The PDK used here is IHP SG13G2 with a modified .lib file: the timing, capacitance and power values were changed, while the .lef, .gds and wire RC files are unchanged. All results below are for the modified .lib, and differ from what the original PDK gives.

$ cat config.mk
export PLATFORM = ihp-sg13g2
export DESIGN_NAME = hub75_scan_driver_flat
export DESIGN_NICKNAME = d
export VERILOG_FILES = /design/src/rtl/hub75_scan_driver_if.sv /design/src/rtl/hub75_scan_driver.sv /design/src/flat_wrapper.sv
export SDC_FILE = /design/constraint.sdc
export NUM_CORES = 1
export LEC_CHECK = 0
export BUFFER_PORTS_ARGS = -buffer_cell sg13g2_buf_2
export CAP_MARGIN = 0
export CORE_MARGIN = 20
export CORE_UTILIZATION = 59
export CTS_CLUSTER_DIAMETER = 60
export DETAILED_ROUTE_END_ITERATION = 6
export GPL_ROUTABILITY_DRIVEN = 0
export GPL_TIMING_DRIVEN = 0
export LIB_FILES = /design/modified/sg13g2_stdcell_typ_1p20V_25C.lib
export PLACE_DENSITY = 0.82
export REMOVE_ABC_BUFFERS = 1
export SETUP_SLACK_MARGIN = 0.15
export SLEW_MARGIN = 5
export SYNTH_ARGS = -nofsm -noshare
export SYNTH_HDL_FRONTEND = slang
export SYNTH_SLANG_ARGS = --single-unit
$ cat constraint.sdc
create_clock -name clk -period 1.4 [get_ports clk]
set_clock_uncertainty 0.05 [all_clocks]
set_input_delay 0.28 -clock clk [delete_from_list [all_inputs] [get_ports clk]]
set_output_delay 0.28 -clock clk [all_outputs]
set_load 0.005 [all_outputs]
$ cat src/rtl/hub75_scan_driver_if.sv
// Bundles the frame-buffer read port and the HUB75 panel pins of the scan driver.
// The driver uses the master modport; the frame buffer, the panel and the game logic use slave.
interface hub75_scan_driver_if #(
  parameter int COLS = 64,
  parameter int ROWS = 64
);
  logic                        en;
  logic [$clog2(ROWS)-1:0]     rd_row;
  logic [COLS-1:0]             rd_data;
  logic                        r1;
  logic                        r2;
  logic                        sclk;
  logic                        lat;
  logic                        oe_n;
  logic [$clog2(ROWS/2)-1:0]   addr;
  logic                        frame_done;

  modport master (
    input  en, rd_data,
    output rd_row, r1, r2, sclk, lat, oe_n, addr, frame_done
  );

  modport slave (
    output en, rd_data,
    input  rd_row, r1, r2, sclk, lat, oe_n, addr, frame_done
  );
endinterface

$ cat src/rtl/hub75_scan_driver.sv
// Scans a COLSxROWS monochrome frame buffer out to a 1/(ROWS/2)-scan HUB75 panel.
// Each row pair is fetched, shifted MSB column first, latched, then shown for ON_CYCLES.
module hub75_scan_driver #(
  parameter int COLS      = 64,
  parameter int ROWS      = 64,
  parameter int ON_CYCLES = 256
) (
  input logic                 clk,
  input logic                 rst,
  hub75_scan_driver_if.master bus
);
  localparam int SCAN = ROWS / 2;
  localparam int RW   = $clog2(ROWS);
  localparam int AW   = $clog2(SCAN);
  localparam int CW   = $clog2(COLS);
  localparam int OW   = $clog2(ON_CYCLES + 1);

  typedef enum logic [2:0] {
    FETCH_A, FETCH_B, CAPT, SHIFT, LATCH, DISPLAY
  } state_t;

  state_t          state_reg, state_next;
  logic [AW-1:0]   cnt_reg, cnt_next;
  logic [CW-1:0]   col_reg, col_next;
  logic            phase_reg, phase_next;
  logic [OW-1:0]   on_reg, on_next;
  logic [COLS-1:0] top_sr_reg, top_sr_next;
  logic [COLS-1:0] bot_sr_reg, bot_sr_next;
  logic [RW-1:0]   rd_row_reg, rd_row_next;
  logic            r1_reg, r1_next;
  logic            r2_reg, r2_next;
  logic            sclk_reg, sclk_next;
  logic            lat_reg, lat_next;
  logic            oe_n_reg, oe_n_next;
  logic [AW-1:0]   addr_reg, addr_next;
  logic            frame_done_reg, frame_done_next;

  // Outputs are computed for the state being entered, so each registered
  // output lines up with state_reg in the following cycle.
  always_comb begin
    state_next      = state_reg;
    cnt_next        = cnt_reg;
    col_next        = col_reg;
    phase_next      = phase_reg;
    on_next         = on_reg;
    top_sr_next     = top_sr_reg;
    bot_sr_next     = bot_sr_reg;
    rd_row_next     = rd_row_reg;
    r1_next         = r1_reg;
    r2_next         = r2_reg;
    addr_next       = addr_reg;
    sclk_next       = 1'b0;
    lat_next        = 1'b0;
    oe_n_next       = 1'b1;
    frame_done_next = 1'b0;

    case (state_reg)
      FETCH_A: begin
        if (bus.en) begin
          state_next  = FETCH_B;
          rd_row_next = RW'(cnt_reg) + RW'(SCAN);
        end
      end
      FETCH_B: begin
        top_sr_next = bus.rd_data;
        state_next  = CAPT;
      end
      CAPT: begin
        // bot_sr is still loading, so the first lower bit comes straight from rd_data.
        bot_sr_next = bus.rd_data;
        col_next    = CW'(COLS - 1);
        phase_next  = 1'b0;
        r1_next     = top_sr_reg[COLS-1];
        r2_next     = bus.rd_data[COLS-1];
        state_next  = SHIFT;
      end
      SHIFT: begin
        if (!phase_reg) begin
          phase_next = 1'b1;
          sclk_next  = 1'b1;
        end else if (col_reg == '0) begin
          phase_next = 1'b0;
          lat_next   = 1'b1;
          addr_next  = cnt_reg;
          state_next = LATCH;
        end else begin
          phase_next = 1'b0;
          col_next   = col_reg - CW'(1);
          r1_next    = top_sr_reg[col_reg - CW'(1)];
          r2_next    = bot_sr_reg[col_reg - CW'(1)];
        end
      end
      LATCH: begin
        on_next    = '0;
        oe_n_next  = 1'b0;
        state_next = DISPLAY;
      end
      DISPLAY: begin
        if (on_reg == OW'(ON_CYCLES - 1)) begin
          cnt_next        = (cnt_reg == AW'(SCAN - 1)) ? '0 : cnt_reg + AW'(1);
          frame_done_next = (cnt_reg == AW'(SCAN - 1));
          rd_row_next     = RW'(cnt_next);
          state_next      = FETCH_A;
        end else begin
          on_next   = on_reg + OW'(1);
          oe_n_next = 1'b0;
        end
      end
      default: state_next = FETCH_A;
    endcase
  end

  always_ff @(posedge clk) begin
    if (rst) begin
      state_reg      <= FETCH_A;
      cnt_reg        <= '0;
      col_reg        <= '0;
      phase_reg      <= 1'b0;
      on_reg         <= '0;
      top_sr_reg     <= '0;
      bot_sr_reg     <= '0;
      rd_row_reg     <= '0;
      r1_reg         <= 1'b0;
      r2_reg         <= 1'b0;
      sclk_reg       <= 1'b0;
      lat_reg        <= 1'b0;
      oe_n_reg       <= 1'b1;
      addr_reg       <= '0;
      frame_done_reg <= 1'b0;
    end else begin
      state_reg      <= state_next;
      cnt_reg        <= cnt_next;
      col_reg        <= col_next;
      phase_reg      <= phase_next;
      on_reg         <= on_next;
      top_sr_reg     <= top_sr_next;
      bot_sr_reg     <= bot_sr_next;
      rd_row_reg     <= rd_row_next;
      r1_reg         <= r1_next;
      r2_reg         <= r2_next;
      sclk_reg       <= sclk_next;
      lat_reg        <= lat_next;
      oe_n_reg       <= oe_n_next;
      addr_reg       <= addr_next;
      frame_done_reg <= frame_done_next;
    end
  end

  assign bus.rd_row     = rd_row_reg;
  assign bus.r1         = r1_reg;
  assign bus.r2         = r2_reg;
  assign bus.sclk       = sclk_reg;
  assign bus.lat        = lat_reg;
  assign bus.oe_n       = oe_n_reg;
  assign bus.addr       = addr_reg;
  assign bus.frame_done = frame_done_reg;
endmodule

$ cat src/flat_wrapper.sv
// flat-port wrapper written by rule: the top's interface ports become plain ports
module hub75_scan_driver_flat 
#(
  parameter int COLS      = 64,
  parameter int ROWS      = 64,
  parameter int ON_CYCLES = 256
)
  (clk, rst, bus_en, bus_rd_data, bus_rd_row, bus_r1, bus_r2, bus_sclk, bus_lat, bus_oe_n, bus_addr, bus_frame_done);
  hub75_scan_driver_if #(.COLS(COLS), .ROWS(ROWS)) bus_i ();
  input logic clk;
  input logic rst;
  input wire logic [$bits(bus_i.en)-1:0] bus_en;
  input wire logic [$bits(bus_i.rd_data)-1:0] bus_rd_data;
  output wire logic [$bits(bus_i.rd_row)-1:0] bus_rd_row;
  output wire logic [$bits(bus_i.r1)-1:0] bus_r1;
  output wire logic [$bits(bus_i.r2)-1:0] bus_r2;
  output wire logic [$bits(bus_i.sclk)-1:0] bus_sclk;
  output wire logic [$bits(bus_i.lat)-1:0] bus_lat;
  output wire logic [$bits(bus_i.oe_n)-1:0] bus_oe_n;
  output wire logic [$bits(bus_i.addr)-1:0] bus_addr;
  output wire logic [$bits(bus_i.frame_done)-1:0] bus_frame_done;
  assign bus_i.en = bus_en;
  assign bus_i.rd_data = bus_rd_data;
  assign bus_rd_row = bus_i.rd_row;
  assign bus_r1 = bus_i.r1;
  assign bus_r2 = bus_i.r2;
  assign bus_sclk = bus_i.sclk;
  assign bus_lat = bus_i.lat;
  assign bus_oe_n = bus_i.oe_n;
  assign bus_addr = bus_i.addr;
  assign bus_frame_done = bus_i.frame_done;
  hub75_scan_driver #(.COLS(COLS), .ROWS(ROWS), .ON_CYCLES(ON_CYCLES)) u_core (.clk(clk), .rst(rst), .bus(bus_i));
endmodule
$ cat ihp-sg13g2_excerpts/config.mk
# Some lines of ihp-sg13g2/config.mk
# A value set with ?= is a default, which the design's own settings replace.
export DONT_USE_CELLS += \
sg13g2_lgcp_1 \
sg13g2_sighold \
sg13g2_slgcp_1 \
sg13g2_dfrbp_2
export IO_PLACER_V ?= Metal2
export IO_PLACER_H ?= Metal3
export MIN_ROUTING_LAYER    ?= Metal2
export MAX_ROUTING_LAYER    ?= Metal5
$ cat ihp-sg13g2_excerpts/tech.lef
# Some lines of ihp-sg13g2/lef/sg13g2_tech.lef
LAYER Metal2
  TYPE ROUTING ;
  DIRECTION VERTICAL ;
  PITCH 0.48 ;
  WIDTH 0.20 ;
END Metal2
LAYER Metal3
  TYPE ROUTING ;
  DIRECTION HORIZONTAL ;
  PITCH 0.42 ;
  WIDTH 0.20 ;
END Metal3
LAYER Metal4
  TYPE ROUTING ;
  DIRECTION VERTICAL ;
  PITCH 0.48 ;
  WIDTH 0.20 ;
END Metal4
LAYER Metal5
  TYPE ROUTING ;
  DIRECTION HORIZONTAL ;
  PITCH 0.42 ;
  WIDTH 0.20 ;
END Metal5
# Some lines of ihp-sg13g2/lef/sg13g2_stdcell.lef
SITE CoreSite
  CLASS CORE ;
  SIZE 0.48 BY 3.78 ;
END CoreSite
$ cat ihp-sg13g2_excerpts/setRC.tcl
# Some lines of ihp-sg13g2/setRC.tcl
# kohm/um and pF/um, for estimates until the routed wires are extracted.
set_layer_rc -layer Metal2 -resistance 2.53519E-03 -capacitance 1.69121E-04
set_layer_rc -layer Metal3 -resistance 1.54329E-03 -capacitance 1.82832E-04
set_layer_rc -layer Metal4 -resistance 6.31424E-04 -capacitance 1.66454E-04
set_layer_rc -layer Metal5 -resistance 6.84051E-04 -capacitance 8.57431E-05
set_wire_rc -signal -resistance 2.07259E-03 -capacitance 1.73072E-04
set_wire_rc -clock -resistance 2.48603E-03 -capacitance 1.44812E-04
$ cat ihp-sg13g2_excerpts/modified/cells.lib
/* modified .lib: these are not the original PDK's values */
/* Excerpt of the modified library that the flow read. It holds, for a selection of cell families,
   the type with the most total area after synthesis of run 1. Some cells of the worst setup path
   after layout of run 1 are included. Some of that path's arcs have their delay table, with only
   the index points near the path's slews and loads. Where several tables fit an arc's edges, the
   slowest sets its delay; tables that set no delay on this path are left out. Further tables are
   examples, with their first few index points only. Other cells, attributes and tables are omitted.
   */
/* /design/modified/sg13g2_stdcell_typ_1p20V_25C.lib (modified) */
library (sg13g2_stdcell_typ_1p20V_25C) {
  delay_model : table_lookup;
  capacitive_load_unit (1,pf);
  leakage_power_unit : "1pW";
  time_unit : "1ns";
  voltage_unit : "1V";
  input_threshold_pct_fall : 50;
  input_threshold_pct_rise : 50;
  nom_voltage : 1.2;
  output_threshold_pct_fall : 50;
  output_threshold_pct_rise : 50;
  slew_lower_threshold_pct_fall : 20;
  slew_lower_threshold_pct_rise : 20;
  slew_upper_threshold_pct_fall : 80;
  slew_upper_threshold_pct_rise : 80;
  power_lut_template (POWER_7x7ds1) {
    variable_1 : input_transition_time;
    variable_2 : total_output_net_capacitance;
  }
  lu_table_template (TIMING_DELAY_7x7ds1) {
    variable_1 : input_net_transition;
    variable_2 : total_output_net_capacitance;
  }
  power_lut_template (passive_POWER_7x1ds1) {
    variable_1 : input_transition_time;
  }
  cell (sg13g2_a21oi_1) {
    area : 9.072;
    cell_leakage_power : 111.043;
    pin (Y) {
      direction : "output";
      function : "!((A1*A2)+B1)";
      internal_power () {
        related_pin : "B1";
        rise_power (POWER_7x7ds1) {
          index_1 ("0.0186, 0.0966, 0.174");
          index_2 ("0.001, 0.0234");
          values ( \
            "0.00330717, 0.00396702", \
            "0.00321951, 0.00360002", \
            "0.00344661, 0.00348712" \
          );
        }
      }
    }
    pin (A1) {
      direction : "input";
      capacitance : 0.00286322;
      rise_capacitance : 0.00283662;
      fall_capacitance : 0.00288982;
    }
    pin (A2) {
      direction : "input";
      capacitance : 0.00289702;
      rise_capacitance : 0.00294103;
      fall_capacitance : 0.002853;
    }
    pin (B1) {
      direction : "input";
      capacitance : 0.00273438;
      rise_capacitance : 0.00280136;
      fall_capacitance : 0.0026674;
    }
  }
  cell (sg13g2_a221oi_1) {
    area : 14.5152;
    pin (Y) {
      direction : "output";
      function : "!((A1*A2)+(B1*B2)+C1)";
      timing () {
        related_pin : "B2";
        timing_sense : negative_unate;
        timing_type : combinational;
        when : "(A1 * !A2 * B1 * !C1)";
        cell_fall (TIMING_DELAY_7x7ds1) {
          index_1 ("0.0186, 0.0966");
          index_2 ("0.001, 0.0234");
          values ( \
            "0.0284354, 0.0823975", \
            "0.0456039, 0.103808" \
          );
        }
      }
    }
    pin (A1) {
      direction : "input";
      capacitance : 0.00281822;
      rise_capacitance : 0.00279419;
      fall_capacitance : 0.00284226;
    }
    pin (A2) {
      direction : "input";
      capacitance : 0.00285235;
      rise_capacitance : 0.00289822;
      fall_capacitance : 0.00280648;
    }
    pin (B1) {
      direction : "input";
      capacitance : 0.0027783;
      rise_capacitance : 0.0027704;
      fall_capacitance : 0.00278621;
    }
    pin (B2) {
      direction : "input";
      capacitance : 0.00286956;
      rise_capacitance : 0.00293099;
      fall_capacitance : 0.00280814;
    }
    pin (C1) {
      direction : "input";
      capacitance : 0.0027131;
      rise_capacitance : 0.0027867;
      fall_capacitance : 0.00263951;
    }
  }
  cell (sg13g2_and2_1) {
    area : 9.072;
    cell_leakage_power : 137.61;
    pin (X) {
      direction : "output";
      function : "(A*B)";
      timing () {
        related_pin : "A";
        timing_sense : positive_unate;
        timing_type : combinational;
        cell_rise (TIMING_DELAY_7x7ds1) {
          index_1 ("0.0186, 0.0966");
          index_2 ("0.001, 0.0234, 0.039");
          values ( \
            "0.052375, 0.106715, 0.14124", \
            "0.0778049, 0.132914, 0.167379" \
          );
        }
      }
    }
    pin (A) {
      direction : "input";
      capacitance : 0.00282224;
      rise_capacitance : 0.00282425;
      fall_capacitance : 0.00282022;
    }
    pin (B) {
      direction : "input";
      capacitance : 0.00281509;
      rise_capacitance : 0.00287434;
      fall_capacitance : 0.00275584;
    }
  }
  cell (sg13g2_buf_1) {
    area : 7.2576;
    cell_leakage_power : 164.372;
    pin (X) {
      direction : "output";
      function : "A";
    }
    pin (A) {
      direction : "input";
      capacitance : 0.00221812;
      rise_capacitance : 0.00224688;
      fall_capacitance : 0.00218937;
    }
  }
  cell (sg13g2_buf_2) {
    area : 9.072;
    pin (X) {
      direction : "output";
      function : "A";
      timing () {
        related_pin : "A";
        timing_sense : positive_unate;
        timing_type : combinational;
        cell_fall (TIMING_DELAY_7x7ds1) {
          index_1 ("0.0186, 0.0966, 0.174, 0.3294");
          index_2 ("0.001, 0.0468, 0.078");
          values ( \
            "0.0622687, 0.125019, 0.16086", \
            "0.0992753, 0.163352, 0.199279", \
            "0.123606, 0.189625, 0.225709", \
            "0.157931, 0.228803, 0.264828" \
          );
        }
      }
    }
    pin (A) {
      direction : "input";
      capacitance : 0.00256687;
      rise_capacitance : 0.00260974;
      fall_capacitance : 0.00252401;
    }
  }
  cell (sg13g2_dfrbpq_1) {
    area : 48.9888;
    cell_leakage_power : 1000.61;
    pin (Q) {
      direction : "output";
      function : "IQ";
    }
    pin (CLK) {
      direction : "input";
      capacitance : 0.00307434;
      rise_capacitance : 0.00329598;
      fall_capacitance : 0.00281577;
      internal_power () {
        rise_power (passive_POWER_7x1ds1) {
          index_1 ("0.0186, 0.0966");
          values ( \
            "0.0104945, 0.0101275" \
          );
        }
      }
    }
    pin (D) {
      direction : "input";
      capacitance : 0.00157578;
      rise_capacitance : 0.00156458;
      fall_capacitance : 0.00158699;
    }
    pin (RESET_B) {
      direction : "input";
      capacitance : 0.00564619;
      rise_capacitance : 0.00565721;
      fall_capacitance : 0.005637;
    }
    ff (IQ,IQN) {
      clear : "RESET_B'";
      clocked_on : "CLK";
      next_state : "D";
    }
  }
  cell (sg13g2_dfrbpq_2) {
    area : 50.8032;
    pin (Q) {
      direction : "output";
      function : "IQ";
      timing () {
        related_pin : "CLK";
        timing_sense : non_unate;
        timing_type : rising_edge;
        cell_fall (TIMING_DELAY_7x7ds1) {
          index_1 ("0.0186, 0.0966");
          index_2 ("0.001, 0.0468");
          values ( \
            "0.161792, 0.222294", \
            "0.198242, 0.258674" \
          );
        }
      }
    }
    pin (CLK) {
      direction : "input";
      capacitance : 0.00308476;
      rise_capacitance : 0.00330677;
      fall_capacitance : 0.00282574;
    }
    pin (D) {
      direction : "input";
      capacitance : 0.00157984;
      rise_capacitance : 0.0015688;
      fall_capacitance : 0.0015909;
    }
    pin (RESET_B) {
      direction : "input";
      capacitance : 0.0056951;
      rise_capacitance : 0.0057066;
      fall_capacitance : 0.00568552;
    }
    ff (IQ,IQN) {
      clear : "RESET_B'";
      clocked_on : "CLK";
      next_state : "D";
    }
  }
  cell (sg13g2_inv_1) {
    area : 5.4432;
    cell_leakage_power : 81.2741;
    pin (Y) {
      direction : "output";
      function : "!(A)";
      timing () {
        related_pin : "A";
        timing_sense : negative_unate;
        timing_type : combinational;
        cell_rise (TIMING_DELAY_7x7ds1) {
          index_1 ("0.0186, 0.0966");
          index_2 ("0.001, 0.0234");
          values ( \
            "0.0115162, 0.0475423", \
            "0.0223067, 0.0713322" \
          );
        }
      }
    }
    pin (A) {
      direction : "input";
      capacitance : 0.00326889;
      rise_capacitance : 0.00332789;
      fall_capacitance : 0.00320991;
    }
  }
  cell (sg13g2_mux4_1) {
    area : 38.1024;
    cell_leakage_power : 976.448;
    pin (X) {
      direction : "output";
      function : "(A0*(!S0*!S1))+(A1*(S0*!S1))+(A2*(!S0*S1))+(A3*(S0*S1))";
      timing () {
        related_pin : "A0";
        timing_sense : positive_unate;
        timing_type : combinational;
        cell_rise (TIMING_DELAY_7x7ds1) {
          index_1 ("0.0186, 0.0966");
          index_2 ("0.001, 0.0234");
          values ( \
            "0.0962451, 0.152023", \
            "0.119312, 0.175184" \
          );
        }
      }
    }
    pin (A0) {
      direction : "input";
      capacitance : 0.00250416;
      rise_capacitance : 0.00254329;
      fall_capacitance : 0.00246503;
    }
    pin (A1) {
      direction : "input";
      capacitance : 0.00248377;
      rise_capacitance : 0.0025205;
      fall_capacitance : 0.00244705;
    }
    pin (A2) {
      direction : "input";
      capacitance : 0.00250295;
      rise_capacitance : 0.00254052;
      fall_capacitance : 0.00246537;
    }
    pin (A3) {
      direction : "input";
      capacitance : 0.00255853;
      rise_capacitance : 0.00259505;
      fall_capacitance : 0.002522;
    }
    pin (S0) {
      direction : "input";
      capacitance : 0.0074239;
      rise_capacitance : 0.00884759;
      fall_capacitance : 0.00600021;
    }
    pin (S1) {
      direction : "input";
      capacitance : 0.00451624;
      rise_capacitance : 0.00456597;
      fall_capacitance : 0.00446652;
    }
  }
  cell (sg13g2_nand2_1) {
    area : 7.2576;
    cell_leakage_power : 147.867;
    pin (Y) {
      direction : "output";
      function : "!(A*B)";
      internal_power () {
        related_pin : "B";
        rise_power (POWER_7x7ds1) {
          index_1 ("0.0186, 0.0966");
          index_2 ("0.001, 0.0234, 0.039");
          values ( \
            "0.00272377, 0.00292979, 0.00289532", \
            "0.00251076, 0.00273971, 0.00274696" \
          );
        }
      }
    }
    pin (A) {
      direction : "input";
      capacitance : 0.00251076;
      rise_capacitance : 0.00254705;
      fall_capacitance : 0.00247447;
    }
    pin (B) {
      direction : "input";
      capacitance : 0.00259096;
      rise_capacitance : 0.00269355;
      fall_capacitance : 0.00248837;
    }
  }
  cell (sg13g2_nand4_1) {
    area : 10.8864;
    pin (Y) {
      direction : "output";
      function : "!(A*B*C*D)";
      timing () {
        related_pin : "C";
        timing_sense : negative_unate;
        timing_type : combinational;
        cell_fall (TIMING_DELAY_7x7ds1) {
          index_1 ("0.0186, 0.0966");
          index_2 ("0.001, 0.0234, 0.039");
          values ( \
            "0.0681031, 0.221118, 0.326474", \
            "0.0901624, 0.246908, 0.352622" \
          );
        }
      }
    }
    pin (A) {
      direction : "input";
      capacitance : 0.0024978;
      rise_capacitance : 0.00252515;
      fall_capacitance : 0.00247043;
    }
    pin (B) {
      direction : "input";
      capacitance : 0.002619;
      rise_capacitance : 0.00270307;
      fall_capacitance : 0.00253491;
    }
    pin (C) {
      direction : "input";
      capacitance : 0.00263529;
      rise_capacitance : 0.00273043;
      fall_capacitance : 0.00254016;
    }
    pin (D) {
      direction : "input";
      capacitance : 0.00260943;
      rise_capacitance : 0.0027155;
      fall_capacitance : 0.00250336;
    }
  }
  cell (sg13g2_nor2_1) {
    area : 7.2576;
    cell_leakage_power : 137.653;
    pin (Y) {
      direction : "output";
      function : "!(A+B)";
    }
    pin (A) {
      direction : "input";
      capacitance : 0.00255417;
      rise_capacitance : 0.00253023;
      fall_capacitance : 0.00257811;
    }
    pin (B) {
      direction : "input";
      capacitance : 0.00245201;
      rise_capacitance : 0.00251393;
      fall_capacitance : 0.00239009;
    }
  }
  cell (sg13g2_nor3_2) {
    area : 16.3296;
    pin (Y) {
      direction : "output";
      function : "!(A+B+C)";
      timing () {
        related_pin : "A";
        timing_sense : negative_unate;
        timing_type : combinational;
        cell_rise (TIMING_DELAY_7x7ds1) {
          index_1 ("0.0186, 0.0966");
          index_2 ("0.001, 0.0468");
          values ( \
            "0.0607437, 0.238826", \
            "0.0825546, 0.262628" \
          );
        }
      }
    }
    pin (A) {
      direction : "input";
      capacitance : 0.00483814;
      rise_capacitance : 0.00478288;
      fall_capacitance : 0.00489339;
    }
    pin (B) {
      direction : "input";
      capacitance : 0.00483151;
      rise_capacitance : 0.00483013;
      fall_capacitance : 0.00483289;
    }
    pin (C) {
      direction : "input";
      capacitance : 0.00468035;
      rise_capacitance : 0.00482425;
      fall_capacitance : 0.00453645;
    }
  }
  cell (sg13g2_o21ai_1) {
    area : 9.072;
    cell_leakage_power : 168.431;
    pin (Y) {
      direction : "output";
      function : "!((A1+A2)*B1)";
      timing () {
        related_pin : "A1";
        timing_sense : negative_unate;
        timing_type : combinational;
        cell_rise (TIMING_DELAY_7x7ds1) {
          index_1 ("0.0186, 0.0966, 0.174");
          index_2 ("0.001, 0.0234");
          values ( \
            "0.0387681, 0.129704", \
            "0.055302, 0.148499", \
            "0.0660527, 0.164584" \
          );
        }
      }
    }
    pin (A1) {
      direction : "input";
      capacitance : 0.00306811;
      rise_capacitance : 0.0031524;
      fall_capacitance : 0.00298382;
    }
    pin (A2) {
      direction : "input";
      capacitance : 0.00303995;
      rise_capacitance : 0.00321006;
      fall_capacitance : 0.00286983;
    }
    pin (B1) {
      direction : "input";
      capacitance : 0.00292076;
      rise_capacitance : 0.00300265;
      fall_capacitance : 0.00283887;
    }
  }
  cell (sg13g2_or3_1) {
    area : 12.7008;
    cell_leakage_power : 164.596;
    pin (X) {
      direction : "output";
      function : "(A+B+C)";
      timing () {
        related_pin : "A";
        timing_sense : positive_unate;
        timing_type : combinational;
        cell_rise (TIMING_DELAY_7x7ds1) {
          index_1 ("0.0186, 0.0966");
          index_2 ("0.001, 0.0234");
          values ( \
            "0.0529362, 0.108402", \
            "0.0864624, 0.142251" \
          );
        }
      }
    }
    pin (A) {
      direction : "input";
      capacitance : 0.00204944;
      rise_capacitance : 0.0020578;
      fall_capacitance : 0.00204109;
    }
    pin (B) {
      direction : "input";
      capacitance : 0.00199683;
      rise_capacitance : 0.00202586;
      fall_capacitance : 0.0019678;
    }
    pin (C) {
      direction : "input";
      capacitance : 0.00189843;
      rise_capacitance : 0.00197452;
      fall_capacitance : 0.00182236;
    }
  }
  cell (sg13g2_tiehi) {
    area : 7.2576;
    cell_leakage_power : 70.8406;
    pin (L_HI) {
      direction : "output";
      function : "1";
    }
  }
  cell (sg13g2_xnor2_1) {
    area : 14.5152;
    cell_leakage_power : 321.366;
    pin (Y) {
      direction : "output";
      function : "!(A^B)";
      timing () {
        related_pin : "A";
        timing_sense : non_unate;
        timing_type : combinational;
        cell_rise (TIMING_DELAY_7x7ds1) {
          index_1 ("0.0186, 0.0966");
          index_2 ("0.001, 0.0234");
          values ( \
            "0.0310058, 0.106257", \
            "0.0467045, 0.124592" \
          );
        }
      }
    }
    pin (A) {
      direction : "input";
      capacitance : 0.00466609;
      rise_capacitance : 0.00469363;
      fall_capacitance : 0.00463854;
    }
    pin (B) {
      direction : "input";
      capacitance : 0.0042233;
      rise_capacitance : 0.00424098;
      fall_capacitance : 0.00420562;
    }
  }
}
(results with the modified .lib)
* After elaboration in Yosys (flattened, before gate mapping) *
Cells that the tools add are included.

cells by class
  add/subtract/negate cells = 4
  magnitude comparators = 1
  eq/ne operators = 13
  muxes and demuxes = 29
  bitwise operators = 4
  reduce and logical (&&, ||, !) cells = 14

operator list
  operator                                                                  number
  6-bit 2-to-1 mux                                                          4
  6-bit one-hot mux with 2 select lines                                     2
  3-bit one-hot mux with 6 select lines                                     1
  9-bit one-hot mux with 2 select lines                                     1
  1-bit binary-select mux with 6-bit select                                 2
  3-bit 2-to-1 mux                                                          4
  9-bit by 1-bit adder with 9-bit output (second input constant)            1
  9-bit by 8-bit equality test with 1-bit output (second input constant)    1
  1-bit 2-to-1 mux                                                          9
  9-bit 2-to-1 mux                                                          1
  3-bit AND reduction                                                       3
  1-bit one-hot mux with 2 select lines                                     4
  6-bit by 7-bit < comparator with 1-bit output (second input constant)     1
  5-bit by 6-bit adder with 6-bit output (second input constant)            1
  3-bit by 2-bit equality test with 1-bit output (second input constant)    2
  3-bit equality test (second input constant)                               2
  6-bit zero test                                                           1
  2-bit by 1-bit inequality test with 1-bit output (second input constant)  3
  2-bit inequality test (second input constant)                             3
  2-bit nonzero test                                                        3
  3-bit OR reduction                                                        2
  6-bit by 1-bit subtractor with 6-bit output (second input constant)       1
  5-bit by 1-bit adder with 5-bit output (second input constant)            1
  5-bit equality test (second input constant)                               1
  other kinds (7)                                                           11

storage, ports and cells
  flip-flop bits (word level) = 169
  output and inout port bits = 17
  word-level logic and storage cells = 80

* Logic depth before layout (Yosys ltp) *
Gate-level depths: netlist of run 1.

  depth in word-level cells = 6
  gate-level depth with buffers = 10
  mapped depth without buffers = 7

* Worst setup path after synthesis of run 1 *
No wires, ideal clock.

  kind = register to register
  start point = register u_core.col_reg[0]
  end point = register u_core.r2_reg, in the netlist u_core.bus.r2
  library setup time = 112 ps
  arrival time = 939 ps
  required time = 1,238 ps
  setup slack = 299 ps
  cell stages (with the launch flop) = 8
  clock period less this slack = 1,101 ps
  cell sequence = dfrbpq_1 buf_2 buf_1 mux4_1 mux4_1 nor2_1 o21ai_1 a21o_1

on the way
  longest elaborated chain between the ends = 6
  elaborated cells between the ends (all ways) = 9

ends and longest elaborated chain
  element                                      RTL line                  source
  start, declared                              hub75_scan_driver.sv:24   logic [CW-1:0] col_reg, col_next;
  start signal, assigned                       hub75_scan_driver.sv:133  col_reg <= col_next;
  6-bit by 1-bit subtractor with 6-bit output  hub75_scan_driver.sv:90   r2_next = bot_sr_reg[col_reg - CW'(1)];
  1-bit binary-select mux with 6-bit select    hub75_scan_driver.sv:90
  1-bit 2-to-1 mux (implied by the code)       hub75_scan_driver.sv:90
  1-bit 2-to-1 mux                             hub75_scan_driver.sv:81   end else if (col_reg == '0) begin
  1-bit 2-to-1 mux                             hub75_scan_driver.sv:78   if (!phase_reg) begin
  1-bit one-hot mux with 2 select lines        hub75_scan_driver.sv:57   case (state_reg)
  end signal, assigned                         hub75_scan_driver.sv:140  r2_reg <= r2_next;
  end, declared                                hub75_scan_driver.sv:31   logic r2_reg, r2_next;

Several ways; a longest one is shown, not always the timed one. The select of a mux whose other input is x is not followed.
A chain may end at the register's enable or synchronous reset.

* Final worst setup path of run 1 *
  start point = register u_core.col_reg[0]
  end point = register u_core.state_reg[0]

on the way
  longest elaborated chain between the ends = 3

ends and longest elaborated chain
  element                                                            RTL line                  source
  6-bit zero test                                                    hub75_scan_driver.sv:81
  2-bit by 1-bit inequality test with 1-bit output (no source line)  -
  4-bit AND reduction (no source line)                               -
  end signal, assigned                                               hub75_scan_driver.sv:131  state_reg <= state_next;
  end, declared                                                      hub75_scan_driver.sv:22   state_t state_reg, state_next;

Every way passes these cells.

* The excerpt's cells in the synthesized netlist of run 1 *
instances and area
  cell type         number  total area (sq um)
  dfrbpq_1          169     8,279.1
  nand2_1           288     2,090.2
  a21oi_1           163     1,478.7
  buf_1             54      391.9
  nor2_1            49      355.6
  mux4_1            9       342.9
  o21ai_1           36      326.6
  a221oi_1          20      290.3
  buf_2             27      244.9
  xnor2_1           11      159.7
  and2_1            15      136.1
  inv_1             21      114.3
  nand4_1           9       98.0
  or3_1             2       25.4
  nor3_2            1       16.3
  tiehi             1       7.3
  other types (19)  121     1,389.4
  all cells         996     15,746.8

* Worst setup path after layout of run 1, arc by arc *
With extracted wires. A load is pins plus wire; the timer also models wire resistance, so a delay can differ from the table's value at that load.

launch
  kind = register to register
  launch clock arrival = 0.3953 ns

arcs
  cell type  timing arc  edge in and out  wire delay to the input (ns)  input slew (ns)  fanout  load (pF)  arc delay (ns)  arrival at the output (ns)
  dfrbpq_2   CLK to Q    rise to fall     0.0000                        0.0327           1       0.0135     0.1847          0.5800
  buf_8      A to X      fall to fall     0.0003                        0.0328           4       0.0520     0.0886          0.6689
  buf_16     A to X      fall to fall     0.0022                        0.0352           2       0.0362     0.0787          0.7498
  buf_16     A to X      fall to fall     0.0007                        0.0235           7       0.0442     0.0745          0.8249
  nor3_2     A to Y      fall to rise     0.0007                        0.0244           4       0.0202     0.1371          0.9628
  buf_1      A to X      rise to rise     0.0001                        0.1372           1       0.0093     0.1208          1.0837
  nand4_1    C to Y      rise to fall     0.0002                        0.0505           2       0.0193     0.2033          1.2872
  buf_2      A to X      fall to fall     0.0004                        0.2099           3       0.0185     0.1570          1.4447
  buf_2      A to X      fall to fall     0.0004                        0.0470           1       0.0104     0.0886          1.5337
  a21oi_2    A2 to Y     fall to rise     0.0002                        0.0298           1       0.0059     0.0396          1.5735
  a221oi_1   B2 to Y     rise to fall     0.0001                        0.0305           1       0.0029     0.0358          1.6094

at the end point
  arrival time = 1.6094 ns
  required time = 1.6232 ns
  setup slack = 0.0138 ns

(results with the modified .lib)
==> metrics.txt, run 1 <==
# TYPE chip_impl_metric gauge
chip_impl_info{name="result_of_the_run",value="finished, violations left"} 1
chip_impl_info{name="violations_in_the_final_reports",value="max-fanout violations"} 1
chip_impl_info{name="yosysTopAreaCell",value="dfrbpq_1"} 1
chip_impl_info{name="path_delay_family",value="buffers and inverters"} 1
chip_impl_metric{name="tns",unit="ps"} 0
chip_impl_metric{name="crit_required",unit="ps"} 1620
chip_impl_metric{name="die_area",unit="mm²"} 0.0414
chip_impl_metric{name="globalRouteTotalUtil",unit="%"} 11.7
chip_impl_metric{name="metal3_wire_length",unit="µm"} 15400
chip_impl_metric{name="number_of_max_fanout_violations_in_the_final_report",unit=""} 1
chip_impl_metric{name="worstSkewPairLatency",unit="ps"} 400
chip_impl_metric{name="ant_nets",unit=""} 0
chip_impl_info{name="startpoint_type",value="flop"} 1
chip_impl_info{name="tritoncts",value="done"} 1
chip_impl_metric{name="yosysUniqueCellTypes",unit=""} 35
chip_impl_info{name="hold_class",value="input pin to flop"} 1
chip_impl_metric{name="final_min_period_over_clock_period",unit="%"} 99.0
chip_impl_metric{name="post-dp-hpwl",unit="µm"} 25700
chip_impl_metric{name="flow.area_growth_from_synthesis",unit="%"} 36.3
chip_impl_info{name="critical_path.cell_chain",value="buf_8 -> buf_16 -> buf_16 -> nor3_2 -> buf_1 -> nand4_1 -> buf_2 -> buf_2 -> a21oi_2 -> a221oi_1"} 1
chip_impl_info{name="root_buffer",value="buf_8"} 1
chip_impl_metric{name="syn_inst",unit=""} 996
chip_impl_metric{name="n_antenna_cell",unit=""} 0
chip_impl_metric{name="critical_path.max_stage_delay",unit="ps"} 200
chip_impl_metric{name="cellLeakagePower",unit="µW"} 0.676
chip_impl_metric{name="route.detailed.wl_per_inst",unit="µm"} 27.1
chip_impl_metric{name="start_util",unit="%"} 60.8
chip_impl_metric{name="n_tap_cell",unit=""} 0
chip_impl_metric{name="metal4RoutedLength",unit="µm"} 3120
chip_impl_metric{name="ys_ff_latch",unit=""} 169
chip_impl_metric{name="synth.avg_cell_area",unit="µm²"} 15.8
chip_impl_metric{name="slew_violations",unit=""} 0
chip_impl_metric{name="peakVddDrop",unit="mV"} 27.5
chip_impl_metric{name="rows",unit=""} 42
chip_impl_metric{name="wire_length_of_the_first_global_routing_pass",unit="µm"} 56700
chip_impl_metric{name="cellPowerDensity",unit="mW/mm²"} 643
chip_impl_metric{name="clock_tree.htree_level_count",unit=""} 5
chip_impl_info{name="criticalPathCategory",value="flop to flop"} 1
chip_impl_metric{name="first_global_vias",unit=""} 8245
chip_impl_metric{name="nets",unit=""} 1479
chip_impl_metric{name="tightest_slew",unit="ps"} 210
chip_impl_metric{name="routed_wirelength",unit="µm"} 38400
chip_impl_metric{name="design_area",unit="mm²"} 0.0215
chip_impl_metric{name="wl_metal2",unit="µm"} 19800
chip_impl_metric{name="synth_sequential_area_ratio",unit="%"} 52.6
chip_impl_metric{name="dp_slack",unit="ps"} -341
chip_impl_info{name="synth_commonest_cells",value="288 x nand2_1, 169 x dfrbpq_1, 163 x a21oi_1"} 1
chip_impl_metric{name="drt_first_iter_violations",unit=""} 632
chip_impl_metric{name="cts.path.max_buffers",unit=""} 3
chip_impl_metric{name="path_buf_inv",unit=""} 6
chip_impl_metric{name="cts.reportedPaths.clkPinSlew",unit="ps"} 30
chip_impl_info{name="nature_of_the_critical_path_endpoint",value="flop"} 1
chip_impl_metric{name="cts_buffers",unit=""} 49
chip_impl_metric{name="cp_max_fo",unit=""} 7
chip_impl_metric{name="min_period",unit="ps"} 1390
chip_impl_metric{name="floorplan.die.height",unit="µm"} 203
chip_impl_metric{name="drc_errors",unit=""} 0
chip_impl_info{name="synth.top_cells.by_area",value="dfrbpq_1 53%, nand2_1 13%, a21oi_1 9.4%"} 1
chip_impl_metric{name="dpl_cell_area",unit="mm²"} 0.0178
chip_impl_metric{name="max_slew_margin",unit="%"} 91.6
chip_impl_metric{name="synth_top_area_share",unit="%"} 52.6
chip_impl_metric{name="io_buffers",unit=""} 83
chip_impl_metric{name="antenna_violations_before_repair",unit=""} 0
chip_impl_metric{name="grt_overflow",unit=""} 0
chip_impl_metric{name="pin_count",unit=""} 84
chip_impl_metric{name="cp_data_arrival_time",unit="ps"} 1610
chip_impl_metric{name="post-route-worst-setup-slack",unit="ps"} 13.8
chip_impl_metric{name="clock_sinks",unit=""} 169
chip_impl_metric{name="num_vias",unit=""} 8611
chip_impl_metric{name="avg_vias_per_cell",unit=""} 6.07
chip_impl_metric{name="setup_viol",unit=""} 0
chip_impl_metric{name="maximum_number_of_pins_on_one_net_before_global_route_repair",unit=""} 17
chip_impl_metric{name="chipWidth",unit="µm"} 203
chip_impl_metric{name="placeableCoreArea",unit="mm²"} 0.0259
chip_impl_metric{name="netlist_area",unit="mm²"} 0.0157
chip_impl_metric{name="share_of_cells_above_drive_strength_1",unit="%"} 17.1
chip_impl_metric{name="drt_first_pass_iters",unit=""} 5
chip_impl_metric{name="max_freq",unit="MHz"} 721
chip_impl_metric{name="final_design_utilization",unit="%"} 82.8
chip_impl_info{name="ys_dominant_reg_cell",value="dfrbpq_1"} 1
chip_impl_metric{name="final_hold_viol_count",unit=""} 0
chip_impl_info{name="rsz_0062_raised_after_global_routing",value="true"} 1
chip_impl_metric{name="cap_violations",unit=""} 0
chip_impl_info{name="most_used_standard_cell_by_instance_count_after_synthesis",value="nand2_1"} 1
chip_impl_info{name="worst_path_max_delay_cell",value="nand4_1"} 1
chip_impl_metric{name="synthesis.yosys.warnings",unit=""} 1
stage by stage:
step	total power, µW	instances	hold WS (ps)
detailed placement	8250	1271	196
CTS	13600	1405	0.759
finish	13800	1419	23.2
global placement	8200	1164	195
global route	14200	1419	32.3
floorplan	7700	1081	183
routing by layer:
| metal | track usage [%] | part of all wire, % | vias to the layer above |
|---|---|---|---|
| Metal1 | - | - | 4178 |
| Metal3 | 17.3 | 40 | 468 |
| Metal2 | 30.5 | 51 | 3951 |
| Metal4 | 0.467 | 8.1 | 14 |
| Metal5 | 0.0753 | 0.39 | - |
repair_timing:
action,CTS,global route
pin swaps,7,19
resized for setup,114,62
hold buffers,60,2
setup buffers,16,12
endpoints found under the hold margin,115,3
setup endpoints to repair,140,112
worst min-delay path: stages:
cell     delay (ps)
buf_2            70
nand2_1          30
a21oi_1          30
where the power goes:
group	internal, µW	total, µW	switching (µW)
Sequential	6580	6680	107
Combinational	1030	2020	987
Clock	3420	5100	1680
cells in the final DEF (no fill, tap or decap), drive strengths merged:
cell type    instances
xnor2               11
mux4                 9
a22oi               11
nand3               14
tiehi              169
nor2b                7
nand4                9
dfrbpq             169
nand2b              19
nand3b               5
or2                  2
nand2              290
nor2                52
mux2                13
dlygate4sd3         62
a21o                 8
buf                267
nor4                 6
a21oi              164
xor2                 7
and3                 2
a221oi              20
and2                15
nor3                20
inv                 30
or3                  2
o21ai               36
area by class of cell:
class | instances | area, µm²
clock buffers | 49 | 1500
clock inverters | 9 | 49.0
fillers | 901 | 4450
inverters | 21 | 116
multi-input cells | 722 | 6790
flip-flops and latches | 169 | 8280
tie cells | 169 | 1230
repair buffers | 280 | 3490
cells by family (layout without fill, tap and decap cells):
kind of cell | after synthesis | after routing | synth area share [%]
multiplexers | 22 | 22 | 3.68
flip-flops | 169 | 169 | 52.6
other | 1 | 169 | 0.0461
AO/OA/AOI/OAI | 239 | 239 | 14.8
XOR/XNOR | 18 | 18 | 1.66
AND/OR/NAND/NOR | 443 | 443 | 22.2
buffers and inverters | 104 | 359 | 5.01
worst paths after layout:
| path | start | to | slack (ps) | depth (start not counted) |
|---|---|---|---|---|
| setup / recovery | u_core.col_reg[0] | u_core.state_reg[0] | 10 | 10 |
| hold / removal | bus_rd_data[39] | u_core.top_sr_reg[39] | 20 | 3 |
| setup reg to reg | u_core.col_reg[0] | u_core.state_reg[0] | 10 | 10 |
| hold reg to reg | u_core.top_sr_reg[24] | u_core.top_sr_reg[24] | 210 | 2 |
Note: power is estimated with default switching activity, not from simulation.
==> run 2: changes to the inputs <==
- CORE_MARGIN: 20 -> 18
(results with the modified .lib)
==> metrics.txt, run 2 (synthesis gave the netlist of run 1 again) <==
# TYPE chip_impl_metric gauge
chip_impl_metric{name="metal3_wire_length",unit="µm"} 15000
chip_impl_metric{name="routed_wirelength",unit="µm"} 38500
chip_impl_metric{name="nets",unit=""} 1480
chip_impl_metric{name="max_freq",unit="MHz"} 731
chip_impl_metric{name="antenna_violations_before_repair",unit=""} 0
chip_impl_metric{name="dpl_cell_area",unit="mm²"} 0.0178
chip_impl_metric{name="final_min_period_over_clock_period",unit="%"} 97.7
chip_impl_metric{name="cts_buffers",unit=""} 49
chip_impl_info{name="startpoint_type",value="flop"} 1
chip_impl_metric{name="n_tap_cell",unit=""} 0
chip_impl_metric{name="critical_path.max_stage_delay",unit="ps"} 230
chip_impl_metric{name="tightest_slew",unit="ps"} 260
chip_impl_metric{name="n_antenna_cell",unit=""} 0
chip_impl_metric{name="die_area",unit="mm²"} 0.0397
chip_impl_info{name="root_buffer",value="buf_8"} 1
chip_impl_metric{name="path_buf_inv",unit=""} 2
chip_impl_info{name="violations_in_the_final_reports",value="max-fanout violations"} 1
chip_impl_metric{name="rows",unit=""} 42
chip_impl_metric{name="post-dp-hpwl",unit="µm"} 25800
chip_impl_metric{name="cellPowerDensity",unit="mW/mm²"} 646
chip_impl_metric{name="clock_sinks",unit=""} 169
chip_impl_metric{name="globalRouteTotalUtil",unit="%"} 12.3
chip_impl_metric{name="tns",unit="ps"} 0
chip_impl_metric{name="drc_errors",unit=""} 0
chip_impl_metric{name="maximum_number_of_pins_on_one_net_before_global_route_repair",unit=""} 17
chip_impl_metric{name="cellLeakagePower",unit="µW"} 0.674
chip_impl_info{name="rsz_0062_raised_after_global_routing",value="true"} 1
chip_impl_metric{name="route.detailed.wl_per_inst",unit="µm"} 27.1
chip_impl_metric{name="final_design_utilization",unit="%"} 82.3
chip_impl_info{name="tritoncts",value="done"} 1
chip_impl_metric{name="power.sequential.fraction",unit="%"} 48.6
chip_impl_info{name="hold_class",value="input pin to flop"} 1
chip_impl_metric{name="net_switching_power_of_the_design",unit="µW"} 2750
chip_impl_info{name="critPathMostFrequentCell",value="nor4_2"} 1
chip_impl_metric{name="chipWidth",unit="µm"} 199
chip_impl_metric{name="grt_overflow",unit=""} 0
chip_impl_metric{name="worstSkewPairLatency",unit="ps"} 380
chip_impl_metric{name="slew_violations",unit=""} 0
chip_impl_metric{name="wire_length_of_the_first_global_routing_pass",unit="µm"} 56200
chip_impl_metric{name="flow.area_growth_from_synthesis",unit="%"} 35.1
chip_impl_info{name="most_common_cell_after_layout_fill_and_taps_aside",value="nand2_1"} 1
chip_impl_info{name="layout_common_cells",value="288 x nand2_1, 169 x tiehi, 168 x dfrbpq_1"} 1
chip_impl_info{name="nature_of_the_critical_path_endpoint",value="flop"} 1
chip_impl_metric{name="avg_vias_per_cell",unit=""} 6.10
chip_impl_metric{name="final_hold_viol_count",unit=""} 0
chip_impl_metric{name="design_area",unit="mm²"} 0.0213
chip_impl_metric{name="cts.path.max_buffers",unit=""} 3
chip_impl_metric{name="cp_max_fo",unit=""} 8
chip_impl_metric{name="max_slew_margin",unit="%"} 89.6
chip_impl_info{name="result_of_the_run",value="finished, violations left"} 1
chip_impl_metric{name="peakVddDrop",unit="mV"} 16.1
chip_impl_metric{name="share_of_cells_above_drive_strength_1",unit="%"} 14.9
chip_impl_metric{name="placeableCoreArea",unit="mm²"} 0.0258
chip_impl_metric{name="switching_part_of_the_total_power",unit="%"} 20.0
chip_impl_metric{name="cp_data_arrival_time",unit="ps"} 1590
chip_impl_metric{name="fin_hold_ws",unit="ps"} 41.8
chip_impl_metric{name="wl_metal2",unit="µm"} 19600
chip_impl_metric{name="io_buffers",unit=""} 83
chip_impl_metric{name="clock_tree.htree_level_count",unit=""} 5
chip_impl_metric{name="start_util",unit="%"} 61.0
chip_impl_info{name="critical_path.cell_chain",value="buf_4 -> buf_4 -> nor4_2 -> nand2_2 -> nor2_1 -> nor2_1 -> nor4_2 -> nor4_2 -> a21o_1"} 1
chip_impl_metric{name="share_clk_of_total_power",unit="%"} 37.1
chip_impl_metric{name="cts.reportedPaths.clkPinSlew",unit="ps"} 30
chip_impl_metric{name="post-route-worst-setup-slack",unit="ps"} 31.8
chip_impl_info{name="path_delay_family",value="simple AND/OR/NAND/NOR gates"} 1
chip_impl_metric{name="metal4RoutedLength",unit="µm"} 3780
chip_impl_metric{name="drt_first_iter_violations",unit=""} 857
chip_impl_metric{name="first_global_vias",unit=""} 8291
chip_impl_info{name="worst_path_max_delay_cell",value="nor4_2"} 1
chip_impl_metric{name="power_report.internal_total",unit="µW"} 11000
chip_impl_metric{name="ant_nets",unit=""} 0
chip_impl_metric{name="num_vias",unit=""} 8655
chip_impl_info{name="maxUsedRoutingLayer",value="Metal5"} 1
chip_impl_metric{name="min_period",unit="ps"} 1370
chip_impl_metric{name="cap_violations",unit=""} 0
chip_impl_metric{name="number_of_max_fanout_violations_in_the_final_report",unit=""} 1
chip_impl_metric{name="drt_first_pass_iters",unit=""} 5
chip_impl_info{name="criticalPathCategory",value="flop to flop"} 1
chip_impl_metric{name="setup_viol",unit=""} 0
chip_impl_metric{name="crit_required",unit="ps"} 1620
chip_impl_metric{name="pin_count",unit=""} 84
chip_impl_metric{name="floorplan.die.height",unit="µm"} 199
chip_impl_metric{name="pwr-share-comb",unit="%"} 14.3
chip_impl_metric{name="dp_slack",unit="ps"} -529
==> run 2: changes by cell type in the layout (fill, tap and decap cells not counted), moves of 7 or more <==
| cell | delta |
|---|---|
| buf_2 | -7 |
| buf_8 | -16 |
| buf_1 | +14 |
| buf_4 | +7 |
==> run 2: path summary, 6_finish.rpt <==
check,from,endpoint,slack (ps),depth (start not counted)
max,u_core.col_reg[1],u_core.bus.r2,30,9
min,bus_rd_data[63],u_core.bot_sr_reg[63],40,3
max reg2reg,u_core.col_reg[1],u_core.bus.r2,30,9
min reg2reg,u_core.bot_sr_reg[0],u_core.bot_sr_reg[0],200,2
==> run 2: power groups by stage <==
stage | Sequential, µW | Combinational [µW] | Clock [µW]
floorplan | 6740 | 963 | 0
global placement | 6800 | 1400 | 0
detailed placement | 6720 | 1530 | 0
CTS | 6670 | 1810 | 5100
global route | 6690 | 2100 | 5330
finish | 6680 | 1970 | 5090
==> run 2: metrics by stage <==
| stage | power, µW | instances |
|---|---|---|
| final | 13700 | 1420 |
| after global routing | 14100 | 1420 |
| after CTS | 13600 | 1402 |
| after detailed placement | 8250 | 1271 |
| after global placement | 8200 | 1164 |
| after floorplan | 7700 | 1081 |
==> run 2: repair_timing <==
action,in CTS,in global routing
pin swaps,5,10
endpoints found under the hold margin,109,4
resized for setup,94,37
setup endpoints to repair,142,126
hold buffers,59,4
setup buffers,14,14
==> run 2: cell type report <==
class                      instances  area, µm²
clock inverter                     9       49.0
clock buffer                      49       1500
sequential                       169       8280
inverter                          21        116
tie                              169       1230
fill                             900       4570
multi-input combinational        722       6730
timing repair buffer             281       3360
==> run 2: layer usage <==
layer | up-vias | track usage, %
Metal1 | 4179 | -
Metal2 | 3914 | 32.5
Metal3 | 539 | 17.5
Metal4 | 23 | 0.870
Metal5 | - | 0
==> run 2: tightest hold or removal path, stage by stage <==
cell and delay, ps:
buf_2 90, nand2_1 40, a21oi_1 30
==> run 3: changes to the inputs <==
- ABC_AREA: unset -> 1
(results with the modified .lib)
==> metrics.txt, run 3 <==
# TYPE chip_impl_metric gauge
chip_impl_metric{name="worstSkewPairLatency",unit="ps"} 380
chip_impl_metric{name="ys_ff_latch",unit=""} 169
chip_impl_metric{name="wire_length_of_the_first_global_routing_pass",unit="µm"} 57000
chip_impl_metric{name="final_hold_viol_count",unit=""} 0
chip_impl_metric{name="synth.avg_cell_area",unit="µm²"} 15.5
chip_impl_metric{name="cp_max_fo",unit=""} 8
chip_impl_metric{name="route.detailed.wl_per_inst",unit="µm"} 28.6
chip_impl_metric{name="synthesis.yosys.warnings",unit=""} 1
chip_impl_metric{name="critical_path.max_stage_delay",unit="ps"} 200
chip_impl_metric{name="cts.path.max_buffers",unit=""} 3
chip_impl_metric{name="number_of_max_fanout_violations_in_the_final_report",unit=""} 1
chip_impl_info{name="layout_common_cells",value="193 x a21oi_1, 183 x o21ai_1, 169 x tiehi"} 1
chip_impl_metric{name="synth_sequential_area_ratio",unit="%"} 55.3
chip_impl_metric{name="antenna_violations_before_repair",unit=""} 0
chip_impl_metric{name="flow.area_growth_from_synthesis",unit="%"} 39.3
chip_impl_info{name="root_buffer",value="buf_8"} 1
chip_impl_metric{name="cellPowerDensity",unit="mW/mm²"} 943
chip_impl_metric{name="num_vias",unit=""} 9171
chip_impl_metric{name="cap_violations",unit=""} 0
chip_impl_metric{name="cts_buffers",unit=""} 49
chip_impl_info{name="criticalPathCategory",value="flop to flop"} 1
chip_impl_metric{name="rows",unit=""} 41
chip_impl_metric{name="cp_data_arrival_time",unit="ps"} 1600
chip_impl_metric{name="drt_first_iter_violations",unit=""} 981
chip_impl_info{name="hold_class",value="input pin to flop"} 1
chip_impl_metric{name="dp.cells",unit=""} 1255
chip_impl_metric{name="clock_tree.htree_level_count",unit=""} 5
chip_impl_metric{name="layout_cells_excl_fill",unit=""} 1435
chip_impl_info{name="critical_path.cell_chain",value="buf_8 -> nor2_2 -> buf_8 -> buf_16 -> nand3_1 -> xnor2_1 -> buf_8 -> inv_4 -> a21oi_2 -> nand2b_1 -> nand2_2 -> a21oi_2 -> inv_2 -> nand2_2 -> a21oi_2"} 1
chip_impl_metric{name="globalRouteTotalUtil",unit="%"} 12.7
chip_impl_metric{name="max_freq",unit="MHz"} 725
chip_impl_info{name="rsz_0062_raised_after_global_routing",value="true"} 1
chip_impl_metric{name="setup_viol",unit=""} 0
chip_impl_metric{name="io_buffers",unit=""} 83
chip_impl_metric{name="final_min_period_over_clock_period",unit="%"} 98.5
chip_impl_metric{name="tightest_slew",unit="ps"} 243
chip_impl_info{name="synth_commonest_cells",value="208 x a21oi_1, 183 x o21ai_1, 169 x dfrbpq_1"} 1
chip_impl_metric{name="netlist_area",unit="mm²"} 0.0150
chip_impl_metric{name="yosysUniqueCellTypes",unit=""} 26
chip_impl_metric{name="n_tap_cell",unit=""} 0
chip_impl_info{name="most_used_standard_cell_by_instance_count_after_synthesis",value="a21oi_1"} 1
chip_impl_metric{name="share_of_cells_above_drive_strength_1",unit="%"} 18.1
chip_impl_metric{name="min_period",unit="ps"} 1380
chip_impl_metric{name="maximum_number_of_pins_on_one_net_before_global_route_repair",unit=""} 17
chip_impl_metric{name="grt_overflow",unit=""} 0
chip_impl_metric{name="chipWidth",unit="µm"} 195
chip_impl_metric{name="routed_wirelength",unit="µm"} 41000
chip_impl_metric{name="drc_errors",unit=""} 0
chip_impl_info{name="result_of_the_run",value="finished, violations left"} 1
chip_impl_metric{name="ant_nets",unit=""} 0
chip_impl_metric{name="placeableCoreArea",unit="mm²"} 0.0246
chip_impl_metric{name="nets",unit=""} 1495
chip_impl_info{name="tritoncts",value="done"} 1
chip_impl_info{name="synth.top_cells.by_area",value="dfrbpq_1 55%, a21oi_1 13%, o21ai_1 11%"} 1
chip_impl_info{name="path_delay_family",value="buffers and inverters"} 1
chip_impl_metric{name="floorplan.die.height",unit="µm"} 195
chip_impl_info{name="nature_of_the_critical_path_endpoint",value="flop"} 1
chip_impl_metric{name="avg_vias_per_cell",unit=""} 6.39
chip_impl_info{name="most_common_cell_after_layout_fill_and_taps_aside",value="a21oi_1"} 1
chip_impl_metric{name="drt_first_pass_iters",unit=""} 6
chip_impl_metric{name="max_slew_margin",unit="%"} 90.3
chip_impl_metric{name="die_area",unit="mm²"} 0.0381
chip_impl_metric{name="syn_inst",unit=""} 968
chip_impl_metric{name="n_antenna_cell",unit=""} 0
chip_impl_metric{name="path_buf_inv",unit=""} 6
chip_impl_metric{name="pin_count",unit=""} 84
chip_impl_info{name="yosysTopAreaCell",value="dfrbpq_1"} 1
chip_impl_metric{name="clock_sinks",unit=""} 169
chip_impl_info{name="worst_path_max_delay_cell",value="dfrbpq_2"} 1
chip_impl_info{name="startpoint_type",value="flop"} 1
chip_impl_metric{name="slew_violations",unit=""} 0
chip_impl_metric{name="crit_required",unit="ps"} 1620
chip_impl_metric{name="cellLeakagePower",unit="µW"} 0.628
chip_impl_metric{name="dp_slack",unit="ps"} -568
chip_impl_metric{name="start_util",unit="%"} 60.8
chip_impl_info{name="violations_in_the_final_reports",value="max-fanout violations"} 1
chip_impl_metric{name="cts.reportedPaths.clkPinSlew",unit="ps"} 30
chip_impl_metric{name="synth_top_area_share",unit="%"} 55.3
chip_impl_metric{name="post-dp-hpwl",unit="µm"} 24800
chip_impl_metric{name="peakVddDrop",unit="mV"} 39.9
chip_impl_metric{name="first_global_vias",unit=""} 8359
chip_impl_metric{name="post-route-worst-setup-slack",unit="ps"} 21.4
chip_impl_metric{name="final_design_utilization",unit="%"} 84.7
chip_impl_info{name="ys_dominant_reg_cell",value="dfrbpq_1"} 1
run 3: changes by cell type after synthesis, sizes merged, moves of 13 or more:
cell and delta:
a21oi +44, a22oi +20, and2 -15, buf -15, inv +113, mux2 -13, nand2 -217, nor3 -14
o21ai +147
run 3: layout make-up:
class / instances / area (µm²)
Clock buffer: 49 / 1500
Clock inverter: 9 / 49.0
Fill cell: 741 / 3770
Inverter: 134 / 744
Multi-Input combinational cell: 596 / 5590
Sequential cell: 169 / 8290
Tie cell: 169 / 1230
Timing Repair Buffer: 309 / 3450
run 3: stage by stage:
stage	area, µm²	setup TNS, ps	total power (µW)	hold WS (ps)
6_report	20900	0	19700	56.8
5_1_grt	20900	-156	20300	40.4
4_1_cts	20300	0	18600	0.479
3_5_place_dp	17200	-12290	12900	184
3_3_place_gp	16400	-291730	10900	180
2_1_floorplan	15700	-147760	11500	173
run 3: layer usage:
layer	vias up	track usage (%)	wire length (µm)
Metal3	698	18.1	16000
Metal4	53	1.33	4770
Metal5	-	0	273
Metal2	4240	33.4	20000
Metal1	4180	-	-
run 3: report_power, final:
group | internal [µW] | total, µW | switching [µW]
sequential | 8000 | 8530 | 530
combinational | 2670 | 6000 | 3330
clock | 3420 | 5140 | 1720
run 3: worst paths after layout:
check	slack (ps)	cells after the start	startpoint	endpoint
setup / recovery	20	15	u_core.col_reg[0]	u_core.bus.r2
hold reg to reg	190	2	u_core.bus.addr[2]	u_core.bus.addr[2]
setup reg to reg	20	15	u_core.col_reg[0]	u_core.bus.r2
hold / removal	60	3	bus_en	u_core.bus.rd_row[5]
run 3: kinds of logic after synthesis:
kind of cell              share of synthesized area (%)
other                                            0.0485
DFF                                                55.3
AOI/OAI and AO/OA                                  27.2
buffers and inverters                              8.45
xor gates and xnor gates                          0.776
and+or+nand+nor                                    8.24
run 3: timing repair:
item / 4_1_cts / 5_1_grt
setup buffers: 32 / 26
endpoints found under the hold margin: 115 / 7
endpoints found under the setup margin: 91 / 113
resized for setup: 77 / 78
pin swaps: 9 / 20
hold buffers: 60 / 4
run 3: tightest hold or removal path, delay by kind of cell:
| kind | cells | cell delay [ps] |
|---|---|---|
| buffers and inverters | 1 | 60 |
| and+or+nand+nor | 1 | 70 |
| AOI/OAI and AO/OA | 1 | 40 |
